<file path="config.mk">
export PLATFORM = asap7
export DESIGN_NAME = isq_ctl
export DESIGN_NICKNAME = d
export VERILOG_FILES = /design/src/rtl/isq_pkg.sv /design/src/rtl/isq_pri_enc.sv /design/src/rtl/isq_ctl.sv
export SDC_FILE = /design/constraint.sdc
export NUM_CORES = 1
export LEC_CHECK = 0
export ABC_CLOCK_PERIOD_IN_PS = 980
export BUFFER_PORTS_ARGS = -buffer_cell BUFx2_ASAP7_75t_R
export CAP_MARGIN = 20
export CORE_ASPECT_RATIO = 0.5
export CORE_MARGIN = 1.2
export CORE_UTILIZATION = 55
export CORNER = TC
export DETAILED_ROUTE_END_ITERATION = 16
export PLACE_DENSITY_LB_ADDON = 0.2
export SLEW_MARGIN = 40
export SYNTH_ARGS = -nofsm -noshare
export SYNTH_HDL_FRONTEND = slang
export SYNTH_HIERARCHICAL = 1
export SYNTH_MINIMUM_KEEP_SIZE = 0
export SYNTH_SLANG_ARGS = --single-unit
</file>
<file path="constraint.sdc">
# times in ps, capacitances in fF
create_clock -name clk -period 980 [get_ports clk]
set_input_delay 147 -clock clk [delete_from_list [all_inputs] [get_ports clk]]
set_output_delay 147 -clock clk [all_outputs]
set_load 2 [all_outputs]
</file>
<file path="src/rtl/isq_pkg.sv">
// isq_pkg: shared sizing for the collapsing issue queue.
// Holds the queue geometry used by isq_ctl and the line/datapath widths
// shared with the instruction-line and read-mux modules.
package isq_pkg;

  localparam int ISQ_DEPTH = 8;
  localparam int IDX_WIDTH = $clog2(ISQ_DEPTH);
  localparam int CNT_WIDTH = IDX_WIDTH + 1;

  // Instruction payload carried by each line (excluding the wait bit).
  localparam int INST_WIDTH = 32;
  localparam int LINE_WIDTH = INST_WIDTH + 1;

endpackage

</file>
<file path="src/rtl/isq_pri_enc.sv">
// isq_pri_enc: lowest-index-first priority encoder.
// Ports:
//   req   - request vector, bit 0 has highest priority
//   found - at least one request bit is set
//   idx   - index of the lowest set request bit (0 when none)
module isq_pri_enc #(
  parameter int N = 8,
  parameter int W = 3
) (
  input  logic [N-1:0] req,
  output logic         found,
  output logic [W-1:0] idx
);

  // Scan from the top down so the last hit written is the lowest index.
  always_comb begin
    found = 1'b0;
    idx   = '0;
    for (int i = N - 1; i >= 0; i--) begin
      if (req[i]) begin
        found = 1'b1;
        idx   = W'(i);
      end
    end
  end

endmodule

</file>
<file path="src/rtl/isq_ctl.sv">
// isq_ctl: controller for a collapsing issue queue of ISQ_DEPTH lines.
// Line 0 is the oldest. The lines carry no valid bit, so occupancy lives
// here as a counter and the valid vector is derived from it.
// Ports:
//   clk, rst_n        - clock, asynchronous active-low reset
//   alloc_vld/rdy     - dispatch handshake, new entry written at the tail
//   lin_wat           - wait bit read back from each line
//   wake_vld/idx      - operand wakeup addressed by current physical line
//   iss_rdy/vld/idx   - issue handshake, idx drives the datapath read mux
//   fls               - pipeline flush, empties the queue
//   lin_en            - per-line load enable
//   lin_src_new       - per-line source: 1 = allocation bus, 0 = line i+1
//   lin_clr_wat       - per-line wait-bit clear
//   lin_set_wat       - per-line wait-bit set (reserved, held at 0)
//   lin_fls_inst      - per-line instruction clear
//   isq_cnt/isq_empty - occupancy status
module isq_ctl
  import isq_pkg::*;
(
  input  logic                 clk,
  input  logic                 rst_n,
  input  logic                 alloc_vld,
  output logic                 alloc_rdy,
  input  logic [ISQ_DEPTH-1:0] lin_wat,
  input  logic                 wake_vld,
  input  logic [IDX_WIDTH-1:0] wake_idx,
  input  logic                 iss_rdy,
  output logic                 iss_vld,
  output logic [IDX_WIDTH-1:0] iss_idx,
  input  logic                 fls,
  output logic [ISQ_DEPTH-1:0] lin_en,
  output logic [ISQ_DEPTH-1:0] lin_src_new,
  output logic [ISQ_DEPTH-1:0] lin_clr_wat,
  output logic [ISQ_DEPTH-1:0] lin_set_wat,
  output logic [ISQ_DEPTH-1:0] lin_fls_inst,
  output logic [CNT_WIDTH-1:0] isq_cnt,
  output logic                 isq_empty
);

  logic [CNT_WIDTH-1:0] cnt;
  logic [ISQ_DEPTH-1:0] val;
  logic [ISQ_DEPTH-1:0] elig;
  logic                 found;
  logic [IDX_WIDTH-1:0] k;
  logic                 iss;
  logic                 alc;
  logic                 wake_hit;
  logic [IDX_WIDTH-1:0] top_idx;
  logic [IDX_WIDTH-1:0] tail_idx;
  logic [IDX_WIDTH-1:0] wake_dn;

  always_comb begin
    val = '0;
    for (int i = 0; i < ISQ_DEPTH; i++) begin
      val[i] = (CNT_WIDTH'(i) < cnt);
    end
  end

  assign elig = val & ~lin_wat;

  isq_pri_enc #(
    .N (ISQ_DEPTH),
    .W (IDX_WIDTH)
  ) u_pri_enc (
    .req   (elig),
    .found (found),
    .idx   (k)
  );

  assign iss_vld   = found & ~fls;
  assign iss_idx   = k;
  assign iss       = iss_vld & iss_rdy;
  // Full queue refuses allocation even when it issues: keeps alloc_rdy
  // free of any path from iss_rdy.
  assign alloc_rdy = (cnt < CNT_WIDTH'(ISQ_DEPTH));
  assign alc       = alloc_vld & alloc_rdy & ~fls;

  // Index of the current top entry; only meaningful when cnt > 0. At a
  // full queue the low bits of cnt wrap to 0, so this still yields DEPTH-1.
  assign top_idx  = cnt[IDX_WIDTH-1:0] - IDX_WIDTH'(1);
  assign tail_idx = iss ? top_idx : cnt[IDX_WIDTH-1:0];
  assign wake_dn  = wake_idx - IDX_WIDTH'(1);
  assign wake_hit = wake_vld & val[wake_idx];

  always_comb begin
    lin_en       = '0;
    lin_src_new  = '0;
    lin_clr_wat  = '0;
    lin_fls_inst = '0;
    if (!rst_n) begin
      // Lines reset themselves; keep every control quiet.
    end else if (fls) begin
      lin_clr_wat  = '1;
      lin_fls_inst = '1;
    end else begin
      // Compaction: entries above the issued one move down by one.
      for (int i = 0; i < ISQ_DEPTH; i++) begin
        if (iss && (IDX_WIDTH'(i) >= k) && (CNT_WIDTH'(i + 1) < cnt)) begin
          lin_en[i] = 1'b1;
        end
      end
      if (alc) begin
        lin_en[tail_idx]      = 1'b1;
        lin_src_new[tail_idx] = 1'b1;
      end
      if (iss && !alc) begin
        lin_fls_inst[top_idx] = 1'b1;
        lin_clr_wat[top_idx]  = 1'b1;
      end
      // Wakeups name the line as it stands now; follow the entry if it
      // shifts this cycle, drop it if the entry itself is leaving.
      if (wake_hit) begin
        if (iss && (wake_idx > k)) begin
          lin_clr_wat[wake_dn] = 1'b1;
        end else if (!(iss && (wake_idx == k))) begin
          lin_clr_wat[wake_idx] = 1'b1;
        end
      end
    end
  end

  assign lin_set_wat = '0;

  always_ff @(posedge clk or negedge rst_n) begin
    if (!rst_n) begin
      cnt <= '0;
    end else if (fls) begin
      cnt <= '0;
    end else begin
      case ({alc, iss})
        2'b10:   cnt <= cnt + CNT_WIDTH'(1);
        2'b01:   cnt <= cnt - CNT_WIDTH'(1);
        default: cnt <= cnt;
      endcase
    end
  end

  assign isq_cnt   = cnt;
  assign isq_empty = (cnt == '0);

endmodule

</file>
==> results of run 1 <==
routing by layer:
layer	global-route usage, %	up-vias	routed length, microns	part of all wire [%]
M7	0	-	0	0
M6	0	0	0	0
M5	2.51	0	26	4.7
M4	4.22	31	96	18
M3	16.1	204	227	41
M2	19.9	1056	197	36
M1	-	824	-	-
layout make-up:
cell class                 instances  area share, %
clock buffer                       3          0.878
inverter                          18           3.51
multi-input combinational        163           66.9
sequential                         4           6.09
tap                               30           3.51
tie                               12           2.11
timing repair buffer              58           17.0
power by group through the flow:
stage               sequential [W]  combinational [W]   clock (W)
floorplan               0.00000779          0.0000772           0
global placement         0.0000152          0.0000791           0
detailed placement       0.0000153          0.0000797           0
CTS                      0.0000152          0.0000799  0.00000499
global route             0.0000158          0.0000842  0.00000523
finish                   0.0000154          0.0000801  0.00000496
cells in the final DEF, fill, tap and decap left out, types with 3 or more instances in the layout:
| master | count |
|---|---|
| AND2x2 | 19 |
| AND3x1 | 20 |
| AND4x1 | 3 |
| AO21x1 | 13 |
| AO32x1 | 9 |
| AOI21x1 | 9 |
| BUFx2 | 61 |
| DFFASRHQNx1 | 4 |
| INVx1 | 13 |
| INVx2 | 4 |
| NAND2x1 | 16 |
| NOR2x1 | 14 |
| OA211x2 | 5 |
| OA21x2 | 8 |
| OAI21x1 | 5 |
| OR2x2 | 5 |
| OR3x1 | 19 |
| TIEHIx1 | 4 |
| TIELOx1 | 8 |
metrics by stage:
stage                     setup slack [ps]  std cells
after floorplan                        370        220
after global placement                 323        285
after detailed placement               320        285
after CTS                              281        288
after global routing                   259        288
final                                  275        288
worst register-to-register path: cells and delay by family (launching register included):
family,cells,stage delay [ps]
xor+xnor,2,65
simple gates,8,284
flops,1,117
worst min-delay path by stage:
stage	endpoint	start	cells after the start
finish	isq_cnt[0]	rst_n	1
global route	isq_cnt[0]	rst_n	1
floorplan	isq_cnt[2]	isq_cnt[2]	3
detailed placement	isq_cnt[1]	isq_cnt[0]	2
CTS	isq_cnt[3]	rst_n	1
global placement	isq_cnt[1]	isq_cnt[0]	2
kinds of logic after synthesis:
group / count (synthesis)
simple gates: 100
compound gates: 60
buf+inv: 41
flops: 4
xor+xnor: 3
other cells: 2
==> impl_summary.md, run 1 <==
Clock tree
No sink is reached through more buffers than the 2 on the longest clock path. After clock tree synthesis, the setup repair step added 0 buffers. The buffer type at the clock tree root is BUFx2. Counting the buffers created by CTS gives 3. The clock reaches the later pin of the worst-skew pair after 35 ps. The clock sink count is 4.

In this run, post-CTS repair resized a total of 0 instances. Clock-pin slew was measured on the worst setup and hold paths at 9 ps. The H-tree depth is 1.

The TritonCTS clock tree is built. The number of hold buffers added after CTS was 0.

Die
The die height is about 6.8 microns. The die covers 75.9 sq um. The die span in x is between 10 and 15 microns.

The placeable core region is between 30 and 40 sq um. The floorplan row count is 15. The number of placed I/O pins is 67.

The initial standard-cell utilization of the core is between 60% and 70%.

Synthesis
Among all flip-flop cells after synthesis, the most frequent one is DFFASRHQNx1. The Yosys step of the flow raised 33 warnings. The number of standard cells after synthesis is 210.

After synthesis, the largest family of logic cells by area is simple AND/OR/NAND/NOR gates. The cell type contributing the most total cell area after synthesis is AND3x1. The total standard cell area after synthesis is about 21 sq um.

After synthesis, the most frequently instantiated cells are AND3x1, AND2x2, OR3x1. The share of synthesized area occupied by flip-flops and latches is around 7%. The area share of fa/ha/maj cells after synthesis is 0%. Dividing the synthesized area by the synthesized cell count gives slightly above 0.1 sq um. Of the total synthesized cell area, the portion taken by AND, OR, NAND and NOR gates is approximately 43%. The top cell type by area accounts for under 10% of the synthesized area. Synthesis inferred 4 register bits. The most common cell in the synthesized netlist is AND3x1. Synthesis instantiated 36 different standard cells from the library.

The area fraction in compound gates after synthesis is between 30% and 40%. Summing the areas of all xor and xnor instances in the mapped netlist gives between 2 and 2.5% of the synthesized area. Ranked by total cell area, the synthesized netlist is headed by AND3x1, AND2x2, OR3x1, DFFASRHQNx1, NAND2x1. After synthesis, the share of flip-flops with an asynchronous set or reset is between 90% and 100%.

Placed design
The half-perimeter wire length of the detailed placement result is 437 microns. The final estimated routing congestion in global placement is 0.536. Port buffering added 58 buffers. Summing all placed instances gives a cell area of between 20 and 25 sq um.

Worst setup path
The critical path is of the flip-flop to primary output type. The critical path runs through a total of 11 cells. Traced cell by cell, the critical path runs through AND3x1 -> AND2x2 -> NOR2x1 -> OR3x1 -> INVx1 -> AO221x1 -> XNOR2x1 -> AND5x2 -> AOI221x1 -> AO32x1 -> BUFx2.

The endpoint of the lowest-slack register-to-register path is isq_cnt[0]. The arrival time of data at the critical path endpoint is 558 ps. The startpoint identified for the worst register-to-register timing path is isq_cnt[1]. STA classifies the critical path startpoint as a flip-flop. For the worst flop-to-flop path, the logic depth is 10. On the critical path the largest part of the delay comes from simple AND/OR/NAND/NOR gates. In this run the worst setup path terminates at lin_clr_wat[0].

Along the worst path, the maximum fanout reaches 19. The critical path endpoint category is a primary output. The total buffers and inverters traversed by the critical path is 2. The master of the slowest instance on the critical path is DFFASRHQNx1.

Across all register-to-register paths, the minimum setup slack is roughly 500 ps. The launching instance or port of the critical path is isq_cnt[1]. The longest individual stage delay on the worst path is about 120 ps. At the worst endpoint, the required time is between 800 and 900 ps.

Timing
The count of pins over their slew limit is 0. Setup violations remaining at the end of the flow were counted as 0. Dividing the final minimum period by the clock period gives slightly above 70%. Headroom to the max-slew limit came out at 54.1%.

The transition at the pin with the smallest max-transition slack is roughly 150 ps. The worst hold slack after final layout is roughly 120 ps. The maximum operating frequency is roughly 1.4 GHz. Setup repair after global routing left no endpoint under its margin. The clock arrives with 1.03 ps of skew. The accumulated negative setup slack is 0 ps. The clock period could shrink to between 700 and 800 ps.

The number of hold violations in the final report is 0.

Pwr
The peak supply drop is a little under 900 uV. Of the total power, combinational logic draws 79.7%. The total power per unit cell area is a little over 4000 nW/um^2.

The share of total power dissipated in sequential elements is 15.3%. In this run the power spent charging and discharging nets is ~0.000055 W. The design internal power is 0.0000455 W. Of the total power, the share spent switching nets is 54.7%. The share of total power in the clock network is 4.9%. The leakage power summed over all cells is roughly 21 nW. The post-layout total power is approximately 0.00010 W.

Cells and area
Summing all multi-input logic gate instances after layout gives between 15 and 20 sq um. The post-route cell area is 24.9 sq um. Cells with a size suffix above 1 make up a little over two fifths of the layout. Counting the fill cells in the layout gives 220.

At the end of the flow the core is filled with cells to between 70% and 80%. The area growth from synthesis to layout is 17.6%. In the final layout, flip-flops and latches occupy around 1.5 sq um. The number of antenna diodes is 0. The flip-flop count of the largest register, all copies and words added is 4. In the final design database the tool counted 277 nets.

Route
The total length of routed wires is 548 microns. For this block, the initial DRC count from the detailed router was 62. The first detailed-routing pass took 4 iterations. Dividing the detail-routed wire length by the instance count gives 1.90 microns. The remaining number of nets flagged by the antenna check after routing is 0.

The routed layout has around 2100 vias. For this run, design rule violations remaining after detail routing come to 0. Using the TritonRoute via totals, the vias-per-cell ratio works out to 7.34.

Worst hold path
The worst hold path belongs to the class input port to asynchronous set/reset pin.

GRT
The pin count of the biggest net entering global routing is 20. The first global-routing pass estimated just under 900 microns of wire. The via count of the first global-routing pass was roughly 1900. The all-layer global routing usage is 8.78%. The total overflow left after global routing is 0.

Flow run
The number of max-capacitance violations reported is 0.

Status
The flow ran to the end, and the final reports show no timing, DRC or antenna violations.
Power figures use the tool's default switching activity.
==> run 2, diff against run 1 <==
--- a/config.mk
+++ b/config.mk
@@ -5,12 +5,12 @@
 export SDC_FILE = /design/constraint.sdc
 export NUM_CORES = 1
 export LEC_CHECK = 0
-export ABC_CLOCK_PERIOD_IN_PS = 980
+export ABC_CLOCK_PERIOD_IN_PS = 730
 export BUFFER_PORTS_ARGS = -buffer_cell BUFx2_ASAP7_75t_R
 export CAP_MARGIN = 20
 export CORE_ASPECT_RATIO = 0.5
 export CORE_MARGIN = 1.2
-export CORE_UTILIZATION = 55
+export CORE_UTILIZATION = 51
 export CORNER = TC
 export DETAILED_ROUTE_END_ITERATION = 16
 export PLACE_DENSITY_LB_ADDON = 0.2
==> constraint.sdc (replaced) <==
# times in ps, capacitances in fF
create_clock -name clk -period 730 [get_ports clk]
set_input_delay 109.5 -clock clk [delete_from_list [all_inputs] [get_ports clk]]
set_output_delay 109.5 -clock clk [all_outputs]
set_load 2 [all_outputs]
==> run 2 against run 1 <==
Routed wire length up 2.9%. Critical path depth unchanged. Clock skew up 0.24 ps. Largest power group unchanged. Die area up 5.6%. Via count up 0.57%. Setup slack worse by 210 ps. Critical endpoint is now lin_clr_wat[4]. Final cell count up 1.4%. Sequential power about the same. Register-to-register slack worse by 240 ps.
==> impl_summary.md, run 2 (synthesis gave the netlist of run 1 again) <==
Cells and area
In the layout the commonest cells are BUFx2, AND3x1, AND2x2, OR3x1, NAND2x1. The number of antenna diodes was 0 (unchanged). The number of nets in the layout is 279 (+0.72%).

The commonest non-fill, non-tap cell in the layout is BUFx2. The fraction of final layout cells sized beyond drive strength 1 was 43.5% (+0.44 points). The flip-flop count of the largest register, all copies and words added was 4 (unchanged). The area growth from synthesis to layout is 18.7%.

Timing
Setup repair after global routing left no endpoint under its margin. The worst hold slack after final layout is 79.3 ps (-36.4 ps). The number of hold violations in the final report is 0 (unchanged). The tightest slew margin relative to the limit is 55.7% (+1.6 points). The worst path in the final design needs a cycle of about 660 ps, including I/O delays and setup. The maximum operating frequency is 1.51 GHz. The final number of setup-violating endpoints is 0 (unchanged). The count of pins over their slew limit is 0 (unchanged). The clock skew is 1.27 ps (+0.238 ps). The transition at the pin with the smallest max-transition slack is 142 ps (-4.99 ps).

After layout, the worst path uses between 90% and 100% of the clock period. The accumulated negative setup slack is 0 ps (unchanged).

Die
The die span in x is 11.5 microns (+3.0%). The floorplan row count is 16 (+1). The number of placed I/O pins is 67 (unchanged).

The placeable core region was 39.2 sq um (+11%). The full die area was 80.1 sq um (+5.6%). The initial standard-cell utilization of the core is 54.1% (-6.1 points). The die height is 6.96 microns (+2.5%).

Worst setup path
The arrival time of data at the critical path endpoint is 551 ps (-7 ps). The worst endpoint required time came to 621 ps (-212 ps). The longest individual stage delay on the worst path came to 116 ps (about the same). The maximum fanout along the worst path is 19 (unchanged). The worst setup path is launched from a flip-flop. The category of cells accounting for the largest share of critical-path delay is simple AND/OR/NAND/NOR gates. Walking the worst path, the cells encountered are AND3x1 -> AND2x2 -> NOR2x1 -> OR3x1 -> INVx1 -> AO221x1 -> XNOR2x1 -> AND5x2 -> AOI221x1 -> AO32x1 -> BUFx2. The critical path endpoint category is a primary output. The total buffers and inverters traversed by the critical path is 2 (unchanged). The category of the most critical setup path is flip-flop to primary output.

Among all stages on the critical path, the largest delay is contributed by DFFASRHQNx1.

GRT
The wire length of the first global-routing pass was 933 microns (+7.0%). The via count of the first global-routing pass is 1985 (+4.1%). The pin count of the biggest net entering global routing came to 20 (unchanged). The all-layer global routing usage is 8.54% (-0.25 points).

The total overflow reported by the global router was 0 (unchanged).

Route
The number of vias per cell after detailed routing is 7.28 (-0.81%). The initial detailed-routing violation count is 78 (+26%). The average wire per standard cell is 1.93 microns (+1.5%). The remaining number of nets flagged by the antenna check after routing was 0 (unchanged).

The number of vias after detailed routing is 2127 (+0.57%). The remaining routing DRC violations is 0 (unchanged). The total length of routed wires is 564 microns (+2.9%).

The number of iterations in the first detailed-routing pass came to 4 (unchanged).

Clock tree
TritonCTS built the clock tree. The buffer type at the clock tree root is BUFx2. The clock sink count is 4 (unchanged).

The buffer count from post-CTS setup fixing is 0 (unchanged). The register clock-pin slew on the reported worst setup and hold paths is 9 ps (about the same). The H-tree depth is 1 (unchanged).

The count of hold buffers inserted by post-cts repair is 0 (unchanged). The clock latency of the later-clocked register in the worst-skew pair was 34 ps (about the same). The post-cts repair resize count is 0 (unchanged). The maximum buffer depth of the clock tree came to 2 (unchanged). The number of buffers created by CTS is 3 (unchanged).

Pwr
The peak supply drop came to 1110 uV (+25%). The switching power summed over all nets is 0.0000740 W (+35%). The part of the power in registers came to 11.4% (-3.9 points).

The total power per unit cell area was 5410 nW/um^2 (+34%). The design internal power is 0.0000620 W (+36%). The share of total power in the clock network is 4.8% (about the same). The leakage power summed over all cells was 20.9 nW (+1.3%).

The fraction of power spent switching nets was 54.4% (-0.33 points). The relative contribution of combinational cells to total power is 83.8% (+4.1 points).

Flow run
The number of max-capacitance violations reported is 0 (unchanged).

Worst hold path
The tightest min-delay check is of the input port to asynchronous set/reset pin type.

Placed design
The half-perimeter wire length of the detailed placement result is 455 microns (+4.1%). The count of port buffers added during placement is 58 (unchanged). The final estimated routing congestion in global placement is 0.528 (-1.6%).

Status
The run finished with clean final reports.
## run 2: power groups by stage
| stage | combinational (W) | sequential, W | clock [W] |
|---|---|---|---|
| 2_1_floorplan | 0.000104 | 0.0000105 | 0 |
| 4_1_cts | 0.000114 | 0.0000153 | 0.00000662 |
| 6_report | 0.000114 | 0.0000154 | 0.00000660 |
| 3_3_place_gp | 0.000113 | 0.0000153 | 0 |
| 3_5_place_dp | 0.000114 | 0.0000153 | 0 |
| 5_1_grt | 0.000121 | 0.0000157 | 0.00000712 |
## run 2: metal layers
layer	routed length (microns)	global-route usage, %	part of all wire, %	vias up
M4	90	3.59	16	32
M6	0	0	0	0
M5	22	2.16	3.9	0
M7	0	0	0	-
M3	238	15.2	42	203
M1	-	-	-	828
M2	213	20.7	38	1064
## run 2: final timing paths
check                           startpoint              to  slack (ps)  cells past startpoint
worst max-delay path            isq_cnt[1]  lin_clr_wat[4]          69                     11
worst min-delay path                 rst_n      isq_cnt[0]          79                      1
worst max register to register  isq_cnt[1]      isq_cnt[1]         256                     10
worst min register to register  isq_cnt[2]      isq_cnt[2]         111                      3
max in group asynchronous            rst_n      isq_cnt[2]         635                      1
min in group clk                isq_cnt[2]      isq_cnt[2]         111                      3
## run 2: per-stage QoR
| stage | utilization [%] | power [W] | setup WS (ps) | cell area, sq um | cells |
|---|---|---|---|---|---|
| 2_1_floorplan | - | 0.000114 | 157 | 21.6 | 220 |
| 3_3_place_gp | 63.6 | 0.000128 | 114 | 24.9 | 289 |
| 3_5_place_dp | 63.6 | 0.000129 | 112 | 24.9 | 289 |
| 4_1_cts | 64.2 | 0.000136 | 73.3 | 25.2 | 292 |
| 5_1_grt | 64.2 | 0.000143 | 47.9 | 25.2 | 292 |
| 6_report | 64.2 | 0.000136 | 69.5 | 25.2 | 292 |
## run 2: cell type report
| type | instances | area [sq um] |
|---|---|---|
| Sequential cell | 4 | 1.52 |
| Tap cell | 32 | 0.933 |
| Inverter | 18 | 0.875 |
| Fill cell | 256 | 14.0 |
| Tie cell | 12 | 0.525 |
| Timing Repair Buffer | 60 | 4.40 |
| Clock buffer | 3 | 0.219 |
| Multi-Input combinational cell | 163 | 16.7 |
## run 2: worst reg2reg max path: stages, from the launching register on
cell	delay (ps)
DFFASRHQNx1	116
AND3x1	53
AND2x2	30
NOR2x1	15
OR3x1	36
OR5x1	57
AND2x2	35
AO21x1	40
AO21x1	29
OA211x2	36
NOR2x1	12
